## src/rtl/prom_loader_if.sv

```systemverilog
// Byte-in / program-RAM-write bundle of the boot loader.
interface prom_loader_if #(
  parameter int ADDR_W = 13,
  parameter int DATA_W = 15
);
  logic [7:0]        rx_data_ip;
  logic              rx_valid_ip;
  logic              prom_we_op;
  logic [ADDR_W-1:0] prom_waddr_op;
  logic [DATA_W-1:0] prom_wdata_op;

  modport master (
    input  rx_data_ip,
    input  rx_valid_ip,
    output prom_we_op,
    output prom_waddr_op,
    output prom_wdata_op
  );

  modport slave (
    output rx_data_ip,
    output rx_valid_ip,
    input  prom_we_op,
    input  prom_waddr_op,
    input  prom_wdata_op
  );
endinterface

```

## src/rtl/prom_loader.sv

```systemverilog
// Boot loader: frames UART bytes into 15-bit words, writes program RAM,
// holds the CPU in reset until the frame checksum verifies.
module prom_loader #(
  parameter int         ADDR_W      = 13,
  parameter int         DATA_W      = 15,
  parameter logic [7:0] SYNC_BYTE   = 8'hA5,
  parameter int         TIMEOUT_CYC = 1000000
) (
  input  logic         CLK_ip,
  input  logic         reset,
  prom_loader_if.master bus,
  output logic         cpu_reset_n_op,
  output logic         busy_op,
  output logic         done_op,
  output logic         err_op,
  output logic [2:0]   err_code_op
);

  localparam int IW = ADDR_W + 1;
  localparam int TW = $clog2(TIMEOUT_CYC + 1);
  localparam logic [TW-1:0] T_LAST = TW'(TIMEOUT_CYC - 1);
  localparam logic [16:0] DEPTH = 17'd1 << ADDR_W;

  localparam logic [2:0] E_NONE = 3'd0;
  localparam logic [2:0] E_LEN  = 3'd1;
  localparam logic [2:0] E_FMT  = 3'd2;
  localparam logic [2:0] E_SUM  = 3'd3;
  localparam logic [2:0] E_TMO  = 3'd4;

  typedef enum logic [2:0] {
    S_IDLE,
    S_LEN_H,
    S_LEN_L,
    S_W_L,
    S_W_H,
    S_CSUM,
    S_ERR
  } state_t;

  state_t state, state_n;

  logic [7:0]        len_h, len_h_n;
  logic [15:0]       len, len_n;
  logic [IW-1:0]     idx, idx_n;
  logic [7:0]        wl, wl_n;
  logic [7:0]        csum, csum_n;
  logic [TW-1:0]     tcnt, tcnt_n;
  logic              we_n;
  logic [ADDR_W-1:0] waddr_n;
  logic [DATA_W-1:0] wdata_n;
  logic              busy_n, done_n, err_n;
  logic [2:0]        code_n;
  logic              fail;
  logic [2:0]        fcode;
  logic [15:0]       n_w;
  logic [16:0]       idx_nx;
  logic [7:0]        b;
  logic              in_frame;

  assign b        = bus.rx_data_ip;
  assign n_w      = {len_h, b};
  assign idx_nx   = 17'(idx) + 17'd1;
  assign in_frame = (state != S_IDLE) && (state != S_ERR);

  always_comb begin
    state_n = state;
    len_h_n = len_h;
    len_n   = len;
    idx_n   = idx;
    wl_n    = wl;
    csum_n  = csum;
    tcnt_n  = tcnt;
    we_n    = 1'b0;
    waddr_n = bus.prom_waddr_op;
    wdata_n = bus.prom_wdata_op;
    busy_n  = busy_op;
    done_n  = done_op;
    err_n   = err_op;
    code_n  = err_code_op;
    fail    = 1'b0;
    fcode   = E_NONE;
    if (bus.rx_valid_ip) begin
      tcnt_n = '0;
      unique case (state)
        S_IDLE, S_ERR: begin
          if (b == SYNC_BYTE) begin
            state_n = S_LEN_H;
            busy_n  = 1'b1;
            done_n  = 1'b0;
            err_n   = 1'b0;
            code_n  = E_NONE;
            csum_n  = '0;
            idx_n   = '0;
          end
        end
        S_LEN_H: begin
          len_h_n = b;
          csum_n  = csum + b;
          state_n = S_LEN_L;
        end
        S_LEN_L: begin
          csum_n = csum + b;
          len_n  = n_w;
          if (n_w == 16'd0 || {1'b0, n_w} > DEPTH) begin
            fail  = 1'b1;
            fcode = E_LEN;
          end else begin
            state_n = S_W_L;
          end
        end
        S_W_L: begin
          wl_n    = b;
          csum_n  = csum + b;
          state_n = S_W_H;
        end
        S_W_H: begin
          if (b[7]) begin
            fail  = 1'b1;
            fcode = E_FMT;
          end else begin
            we_n    = 1'b1;
            waddr_n = idx[ADDR_W-1:0];
            wdata_n = {b[6:0], wl};
            idx_n   = idx + 1'b1;
            csum_n  = csum + b;
            state_n = (idx_nx == {1'b0, len}) ? S_CSUM : S_W_L;
          end
        end
        S_CSUM: begin
          if (b == csum) begin
            state_n = S_IDLE;
            busy_n  = 1'b0;
            done_n  = 1'b1;
          end else begin
            fail  = 1'b1;
            fcode = E_SUM;
          end
        end
        default: state_n = S_IDLE;
      endcase
    end else if (in_frame) begin
      // a byte on the expiry cycle takes the branch above instead
      if (tcnt == T_LAST) begin
        fail  = 1'b1;
        fcode = E_TMO;
      end else begin
        tcnt_n = tcnt + 1'b1;
      end
    end
    if (fail) begin
      state_n = S_ERR;
      busy_n  = 1'b0;
      err_n   = 1'b1;
      code_n  = fcode;
    end
  end

  always_ff @(posedge CLK_ip) begin
    if (reset) begin
      state             <= S_IDLE;
      len_h             <= '0;
      len               <= '0;
      idx               <= '0;
      wl                <= '0;
      csum              <= '0;
      tcnt              <= '0;
      bus.prom_we_op    <= 1'b0;
      bus.prom_waddr_op <= '0;
      bus.prom_wdata_op <= '0;
      busy_op           <= 1'b0;
      done_op           <= 1'b0;
      err_op            <= 1'b0;
      err_code_op       <= E_NONE;
      cpu_reset_n_op    <= 1'b0;
    end else begin
      state             <= state_n;
      len_h             <= len_h_n;
      len               <= len_n;
      idx               <= idx_n;
      wl                <= wl_n;
      csum              <= csum_n;
      tcnt              <= tcnt_n;
      bus.prom_we_op    <= we_n;
      bus.prom_waddr_op <= waddr_n;
      bus.prom_wdata_op <= wdata_n;
      busy_op           <= busy_n;
      done_op           <= done_n;
      err_op            <= err_n;
      err_code_op       <= code_n;
      // CPU runs only while idle; the final write precedes the CSUM byte
      cpu_reset_n_op    <= (state_n == S_IDLE);
    end
  end

endmodule

```

## src/flat_wrapper.sv

```systemverilog
// flat-port wrapper written by rule: the top's interface ports become plain ports
module prom_loader_flat 
#(
  parameter int         ADDR_W      = 13,
  parameter int         DATA_W      = 15,
  parameter logic [7:0] SYNC_BYTE   = 8'hA5,
  parameter int         TIMEOUT_CYC = 1000000
)
  (CLK_ip, reset, cpu_reset_n_op, busy_op, done_op, err_op, err_code_op, bus_rx_data_ip, bus_rx_valid_ip, bus_prom_we_op, bus_prom_waddr_op, bus_prom_wdata_op);
  prom_loader_if #(.ADDR_W(ADDR_W), .DATA_W(DATA_W)) bus_i ();
  input  logic CLK_ip;
  input  logic reset;
  output logic cpu_reset_n_op;
  output logic busy_op;
  output logic done_op;
  output logic err_op;
  output logic [2:0] err_code_op;
  input wire logic [$bits(bus_i.rx_data_ip)-1:0] bus_rx_data_ip;
  input wire logic [$bits(bus_i.rx_valid_ip)-1:0] bus_rx_valid_ip;
  output wire logic [$bits(bus_i.prom_we_op)-1:0] bus_prom_we_op;
  output wire logic [$bits(bus_i.prom_waddr_op)-1:0] bus_prom_waddr_op;
  output wire logic [$bits(bus_i.prom_wdata_op)-1:0] bus_prom_wdata_op;
  assign bus_i.rx_data_ip = bus_rx_data_ip;
  assign bus_i.rx_valid_ip = bus_rx_valid_ip;
  assign bus_prom_we_op = bus_i.prom_we_op;
  assign bus_prom_waddr_op = bus_i.prom_waddr_op;
  assign bus_prom_wdata_op = bus_i.prom_wdata_op;
  prom_loader #(.ADDR_W(ADDR_W), .DATA_W(DATA_W), .SYNC_BYTE(SYNC_BYTE), .TIMEOUT_CYC(TIMEOUT_CYC)) u_core (.CLK_ip(CLK_ip), .reset(reset), .bus(bus_i), .cpu_reset_n_op(cpu_reset_n_op), .busy_op(busy_op), .done_op(done_op), .err_op(err_op), .err_code_op(err_code_op));
endmodule
```

## config.mk

```make
export PLATFORM = asap7
export DESIGN_NAME = prom_loader_flat
export DESIGN_NICKNAME = d
export VERILOG_FILES = /design/src/rtl/prom_loader_if.sv /design/src/rtl/prom_loader.sv /design/src/flat_wrapper.sv
export SDC_FILE = /design/constraint.sdc
export NUM_CORES = 1
export LEC_CHECK = 0
export BUFFER_PORTS_ARGS = -buffer_cell BUFx2_ASAP7_75t_R
export CAP_MARGIN = 20
export CORE_ASPECT_RATIO = 1.2
export CORE_UTILIZATION = 30
export CORNER = BC
export CTS_BUF_LIST = BUFx4_ASAP7_75t_R
export CTS_CLUSTER_DIAMETER = 25
export DETAILED_ROUTE_END_ITERATION = 6
export PLACE_DENSITY_LB_ADDON = 0.3
export SLEW_MARGIN = 30
export SYNTH_ARGS = -nofsm -noshare
export SYNTH_HDL_FRONTEND = slang
export SYNTH_SLANG_ARGS = --single-unit
```

## constraint.sdc

```tcl
# times in ps, capacitances in fF
create_clock -name CLK_ip -period 340 [get_ports CLK_ip]
set_input_delay 17 -clock CLK_ip [delete_from_list [all_inputs] [get_ports CLK_ip]]
set_output_delay 17 -clock CLK_ip [all_outputs]
set_load 1 [all_outputs]
```

==> results of run 1 <==
-- layer usage --
metal  vias to the layer above  wire length, um  share of wire  GRT usage
M5                           0               41          0.026    0.01786
M1                        2222                -              -          -
M2                        3003              659           0.42     0.1243
M7                           -                0              0          0
M6                           0                0              0          0
M3                         186              798           0.51     0.1190
M4                          46               79          0.050    0.01707
-- metrics by stage --
step / hold WS, ps / instances / power, mW
after global placement: 40.65 / 792 / 0.7192
final: 4.395 / 831 / 1.036
after detailed placement: 40.86 / 792 / 0.7190
after CTS: 0.7927 / 829 / 1.042
after floorplan: 28.08 / 640 / 0.6921
after global routing: 2.420 / 831 / 1.067
-- cell usage in the layout, fill, tap and decap left out --
cell type,instances
OR4x1,10
OAI21x1,10
OR3x1,32
BUFx3,14
AO21x1,13
OR3x2,3
XNOR2x1,1
DFFHQNx1,113
BUFx4,19
FAx1,6
AND5x1,1
XOR2x2,18
OR5x1,6
INVx2,7
INVx1,81
AOI211x1,3
OR4x2,1
OA21x2,34
AND4x2,1
OA211x2,61
OA22x2,1
INVx3,2
INVx4,1
OR3x4,2
NOR2x1,29
BUFx2,56
AND3x1,22
AO221x1,2
OR2x2,16
NAND2x1,71
AOI21x1,12
NOR3x1,3
XNOR2x2,19
AND2x2,15
AND4x1,12
-- how the worst max path moves through the flow --
stage / start / to / depth (start not counted)
finish: u_core.csum[0] / u_core.csum[7] / 14
global route: u_core.csum[0] / u_core.csum[7] / 15
CTS: u_core.csum[0] / u_core.csum[7] / 14
detailed placement: bus_rx_data_ip[0] / u_core.csum[7] / 17
global placement: bus_rx_data_ip[0] / u_core.csum[7] / 17
floorplan: u_core.csum[0] / u_core.csum[7] / 14
-- registers in the layout, summed over array words and instances (netlist names) --
register,cells
u_core.busy_op,1
u_core.cpu_reset_n_op,1
u_core.bus.prom_wdata_op,15
u_core.tcnt,20
u_core.csum,8
u_core.bus.prom_waddr_op,13
u_core.err_op,1
u_core.done_op,1
u_core.bus.prom_we_op,1
u_core.state,3
u_core.idx,14
u_core.err_code_op,3
u_core.wl,8
u_core.len,16
u_core.len_h,8
-- worst max-delay path, stage by stage (launching register included) --
cell and delay, ps:
DFFHQNx1 38, OR2x2 21, FAx1 25, FAx1 21, INVx1 15, FAx1 16, INVx1 14, FAx1 16
INVx1 15, FAx1 23, FAx1 25, XNOR2x2 28, INVx1 8, AND4x1 22, OA21x2 15
-- final cells by class --
class,count,area [um2],share of cell area
inverter,81,3.543,0.03876
sequential,113,32.95,0.3605
multi-input combinational,404,43.11,0.4717
tap,134,3.907,0.04275
clock buffer,19,1.939,0.02122
clock inverter,10,0.6415,0.007019
timing repair buffer,70,5.307,0.05806
-- logic make-up after synthesis --
family / Yosys count / share of synthesized area
compound gates: 136 / 0.1839
xor+xnor: 38 / 0.07365
fa+ha+maj: 6 / 0.01477
buf+inv: 123 / 0.08297
flops: 113 / 0.3973
simple gates: 224 / 0.2475
-- power by group through the flow --
stage / registers, mW / clock network, mW / logic [mW]
6_report: 0.543 / 0.332 / 0.160
5_1_grt: 0.544 / 0.354 / 0.169
4_1_cts: 0.543 / 0.338 / 0.161
3_5_place_dp: 0.561 / 0 / 0.158
3_3_place_gp: 0.561 / 0 / 0.158
2_1_floorplan: 0.559 / 0 / 0.133
==> summary.txt, run 1 <==
Min path
  – Hold depth: 2
  – Hold WC Path Type: in2reg
  – Min-Delay Endpoint: u_core.err_code_op[2]
  – Hold path startpoint: reset

CTS
  – Clock Latency Late Sink: 54 ps
  – CTS Hold Bufs: 8
  – Clock Tree Buf Depth: 2
  – CTS H-Tree Depth: 4
  – Num CTS Buffers: 17
  – TritonCTS clock tree: done
  – CTS root buffer: BUFx4
  – CTS resizes: 0
  – Clock Sinks: 113
  – Setup Buffers After CTS: 0
  – Clk slew on worst S/H paths: 15 ps

Synthesis
  – Synthesis Warnings: 1
  – Seq cells post-synth: around 110
  – Post-synth top cells: DFFHQNx1, INVx1, NAND2x1, OA211x2, BUFx2
  – Synth top area share: 0.3973
  – Ys flop type: DFFHQNx1
  – Async SR Flop Fraction: 0
  – Unique masters post-synth: 33
  – Synth Cell Area: 82.95 um2
  – Synthesized instance count: 640
  – Synth top area cells: DFFHQNx1, OA211x2, NAND2x1
  – Most frequent cell after synthesis: DFFHQNx1
  – Mapped Avg Cell Area: 0.1296 um2
  – Net Count, Synth: between 600 and 700
  – Yosys top cell by area: DFFHQNx1
  – Seq/Total Area, Yosys: 0.3973

Drt
  – Drt drc: 0
  – Routed vias/inst: 6.567
  – Via count: 5457
  – Antenna Nets Post-Route: 0
  – TritonRoute pass-1 iters: 4
  – WL final: 1579 um
  – Initial drt markers: between 100 and 150
  – DR WL/cell: 1.900 um

Setup path
  – Worst reg2reg path endpoint: u_core.csum[7]
  – Arrival @ worst endpoint: 359 ps
  – CP Launch Type: flip-flop
  – CP Max Fanout: 2
  – Worst flop-to-flop path startpoint: u_core.csum[0]
  – CP Data Required Time: around 380 ps
  – Nature of the critical path endpoint: flip-flop
  – Worst reg2reg path depth: 14
  – Worst reg-to-reg setup slack: 26 ps
  – Setup CP Type: reg2reg

Timing
  – Final critical path time including I/O delays and setup: 314.5 ps
  – Clock Skew: approximately 3.2 ps
  – Max-slew violations: 0
  – Worst slew pin tran: between 150 and 200 ps
  – TNS Setup: 0 ps
  – Worst rel slew slack: 0.5047
  – RSZ-0062 raised after global routing: no
  – Post-route clock period utilization: 0.9249
  – Worst setup margin: 25.54 ps
  – Final hold violation count: 0
  – FMAX: approximately 3200 MHz
  – Final setup viols: 0

Power
  – Switch share: 0.2747
  – Pwr per Cell Area: 11330 nW/um2
  – Clock power share: 0.321
  – P_sw: 284.5 uW
  – Leakage: 60.15 nW
  – Seq pwr share: 0.524
  – Peak VDD IR: 0.003037 V
  – Pint: 751.3 uW
  – Logic pwr share: 0.155

Finish
  – Area growth, synth to finish: 10.19%
  – Final core utilization: 0.3342
  – Final Cell Area: 91.40 um2
  – Share of layout cells above drive strength 1: 0.3874
  – # fillers: 1291
  – Diode count: 0
  – Final net count: approximately 700

Place
  – Number of port buffers: 46
  – DP Wirelength: roughly 1100 um
  – RePlAce Congestion: 0.5545
  – Setup WS pre-CTS: 15.00 ps
  – Placement Cell Area: 88.09 um2

Floorplan
  – Die Height: around 20 um
  – Core area: about 270 um2
  – Starting density of the core: 0.3033
  – I/O pins: 47
  – Die area: 347.3 um2
  – # rows: 67
  – Horiz. Die Dim: 17.18 um

GRT
  – Global route overflow: 0
  – Largest net degree at the start of global routing: 73
  – Total GRT Usage: 0.05743
  – First-pass GRT wire length: roughly 2600 um
  – Number of global-route vias before repair: roughly 5.1k

Outcome
  – Status: finished clean

Flow run
  – Max_cap viols: 0
Power figures use the tool's default switching activity.
==> inputs of run 2 (changes only) <==
--- a/config.mk
+++ b/config.mk
@@ -6,14 +6,12 @@
 export NUM_CORES = 1
 export LEC_CHECK = 0
 export BUFFER_PORTS_ARGS = -buffer_cell BUFx2_ASAP7_75t_R
-export CAP_MARGIN = 20
 export CORE_ASPECT_RATIO = 1.2
 export CORE_UTILIZATION = 30
 export CORNER = BC
 export CTS_BUF_LIST = BUFx4_ASAP7_75t_R
 export CTS_CLUSTER_DIAMETER = 25
 export DETAILED_ROUTE_END_ITERATION = 6
-export PLACE_DENSITY_LB_ADDON = 0.3
 export SLEW_MARGIN = 30
 export SYNTH_ARGS = -nofsm -noshare
 export SYNTH_HDL_FRONTEND = slang
==> run 2 against run 1 <==
  * Clock power about the same
  * Via count decreased by 1.8%
  * Sequential share of layout area about the same
  * Setup slack improved by 1.0 ps
  * Cell area about the same
  * Fmax increased by 0.32%
  * Die area unchanged
  * Sequential cell count unchanged
  * Utilization about the same
  * Cell count decreased by 0.12%
  * Largest power group unchanged
==> summary.txt, run 2 (synthesis results as in run 1) <==
Outcome
  – Status: finished clean (unchanged)

Drt
  – Via count: 5361 (was 5457)
  – M3 Routed Length: 797 um (was 798 um)
  – Drt drc: 0 (unchanged)
  – Wire length on M4: 61 um (was 79 um)
  – TritonRoute pass-1 iters: 4 (unchanged)
  – Routed vias/inst: 6.459 (was 6.567)
  – Initial drt markers: 162 (was 116)
  – Antenna Nets Post-Route: 0 (unchanged)
  – DR WL/cell: 1.823 um (was 1.900 um)
  – M2 WL: 613 um (was 659 um)
  – WL final: 1513 um (was 1579 um)

Place
  – Dpl cells: 791 (was 792)
  – RePlAce Congestion: 0.5546 (was 0.5545)
  – DP Wirelength: 1057 um (was 1071 um)
  – Number of port buffers: 46 (unchanged)
  – Setup WS pre-CTS: 15.71 ps (was 15.00 ps)

Floorplan
  – Die area: 347.3 um2 (unchanged)
  – Die Height: 20.22 um (unchanged)
  – I/O pins: 47 (unchanged)
  – # rows: 67 (unchanged)
  – Core area: 273.5 um2 (unchanged)
  – Horiz. Die Dim: 17.18 um (unchanged)
  – Starting density of the core: 0.3033 (unchanged)

Timing
  – Hold_ws: 1.733 ps (was 4.395 ps)
  – Worst slew pin tran: 129.6 ps (was 158.5 ps)
  – Post-route clock period utilization: 0.9219 (was 0.9249)
  – Max-slew violations: 0 (unchanged)
  – Worst rel slew slack: 0.5949 (was 0.5047)
  – RSZ-0062 raised after global routing: no (unchanged)
  – Clock Skew: 6.395 ps (was 3.213 ps)
  – Final hold violation count: 0 (unchanged)
  – Worst setup margin: 26.55 ps (was 25.54 ps)
  – FMAX: 3190 MHz (was 3180 MHz)
  – TNS Setup: 0 ps (unchanged)
  – Final critical path time including I/O delays and setup: 313.4 ps (was 314.5 ps)
  – Final setup viols: 0 (unchanged)

Power
  – Leakage: 60.12 nW (was 60.15 nW)
  – Logic pwr share: 0.154 (was 0.155)
  – Seq pwr share: 0.526 (was 0.524)
  – P_sw: 283.0 uW (was 284.5 uW)
  – Peak VDD IR: 0.002807 V (was 0.003037 V)
  – Pwr per Cell Area: 11310 nW/um2 (was 11330 nW/um2)
  – Clock power share: 0.320 (was 0.321)
  – Pint: 750.9 uW (was 751.3 uW)
  – Switch share: 0.2737 (was 0.2747)

Finish
  – Final core utilization: 0.3342 (about the same)
  – Layout Cells excl Fill: 830 (was 831)
  – Final net count: 703 (was 704)
  – Share of layout cells above drive strength 1: 0.3865 (was 0.3874)
  – Area growth, synth to finish: 10.21% (was 10.19%)
  – Largest register FFs: 20 (unchanged)
  – Most common cell after layout, fill and taps aside: DFFHQNx1 (unchanged)
  – Commonest non-fill, non-tap cells in the layout: DFFHQNx1, INVx1, NAND2x1 (unchanged)
  – Largest regs: u_core.tcnt (20), u_core.len (16), u_core.bus.prom_wdata_op (15) (unchanged)
  – Top reg by flops: u_core.tcnt (unchanged)
  – Diode count: 0 (unchanged)

CTS
  – Clock Sinks: 113 (unchanged)
  – Setup Buffers After CTS: 0 (unchanged)
  – Clk slew on worst S/H paths: 16 ps (was 15 ps)
  – Clock Tree Buf Depth: 2 (unchanged)
  – CTS Hold Bufs: 9 (was 8)
  – CTS H-Tree Depth: 4 (unchanged)
  – CTS root buffer: BUFx4 (unchanged)
  – TritonCTS clock tree: done (unchanged)
  – Clock Latency Late Sink: 57 ps (was 54 ps)
  – CTS resizes: 0 (unchanged)
  – Num CTS Buffers: 17 (unchanged)

Setup path
  – Worst-path cell chain: OR2x2 > FAx1 > FAx1 > INVx1 > FAx1 > INVx1 > FAx1 > INVx1 > FAx1 > FAx1 > XNOR2x2 > INVx1 > AND4x1 > OA21x2 (unchanged)
  – Arrival @ worst endpoint: 358 ps (was 359 ps)
  – Delay of the slowest cell on the worst path: 39 ps (was 38 ps)
  – CP Launch Type: flip-flop (unchanged)
  – Most frequent cell on the critical path: FAx1 (unchanged)
  – Nature of the critical path endpoint: flip-flop (unchanged)
  – CP Max Fanout: 2 (unchanged)
  – Worst path slowest cell: DFFHQNx1 (unchanged)
  – Worst reg-to-reg setup slack: 27 ps (was 26 ps)
  – Setup CP Type: reg2reg (unchanged)
  – CP Data Required Time: 385 ps (about the same)

GRT
  – First-pass GRT wire length: 2459 um (was 2553 um)
  – Number of global-route vias before repair: 5123 (was 5114)
  – Global route overflow: 0 (unchanged)
  – Largest net degree at the start of global routing: 59 (was 73)
  – Total GRT Usage: 0.05452 (was 0.05743)

Flow run
  – Max_cap viols: 0 (unchanged)

Min path
  – Hold WC Path Type: in2reg (unchanged)
run 2: cell type report:
cell class / instances / area [um2]
Timing Repair Buffer: 69 / 5.336
Sequential cell: 113 / 32.95
Clock inverter: 10 / 0.6269
Multi-Input combinational cell: 404 / 43.11
Tap cell: 134 / 3.907
Inverter: 81 / 3.543
Fill cell: 1313 / 182.1
Clock buffer: 19 / 1.939
run 2: final timing paths:
path	startpoint	endpoint	depth (start not counted)
worst min-delay path	reset	u_core.idx[9]	3
worst min register to register	u_core.done_op	u_core.done_op	1
worst max register to register	u_core.csum[0]	u_core.csum[7]	14
worst max-delay path	u_core.csum[0]	u_core.csum[7]	14
run 2: through the flow:
step                      instance area [um2]  power [mW]
after floorplan                         82.95      0.6921
after global placement                  88.12      0.7183
after detailed placement                88.12      0.7179
after CTS                               91.34       1.041
after global routing                    91.42       1.064
final                                   91.42       1.034
run 2: routing by layer:
layer,global-route usage,share of wire
M2,0.1140,0.41
M3,0.1170,0.53
M4,0.01428,0.040
M5,0.01821,0.027
M6,0,0
M7,0,0
run 2: worst max-delay path: cells and delay by family (launching register included):
| family | cells | cell delay, ps |
|---|---|---|
| adder cells (fa/ha/maj) | 6 | 127 |
| flip-flops | 1 | 39 |
| AO/OA/AOI/OAI | 1 | 15 |
| AND/OR/NAND/NOR | 2 | 44 |
| buffers and inverters | 4 | 52 |
| XOR/XNOR | 1 | 28 |
run 2: power groups by stage:
stage / registers (mW) / clock network (mW) / logic [mW]
6_report: 0.543 / 0.331 / 0.159
5_1_grt: 0.544 / 0.353 / 0.167
4_1_cts: 0.544 / 0.337 / 0.160
3_5_place_dp: 0.561 / 0 / 0.157
3_3_place_gp: 0.561 / 0 / 0.157
2_1_floorplan: 0.559 / 0 / 0.133
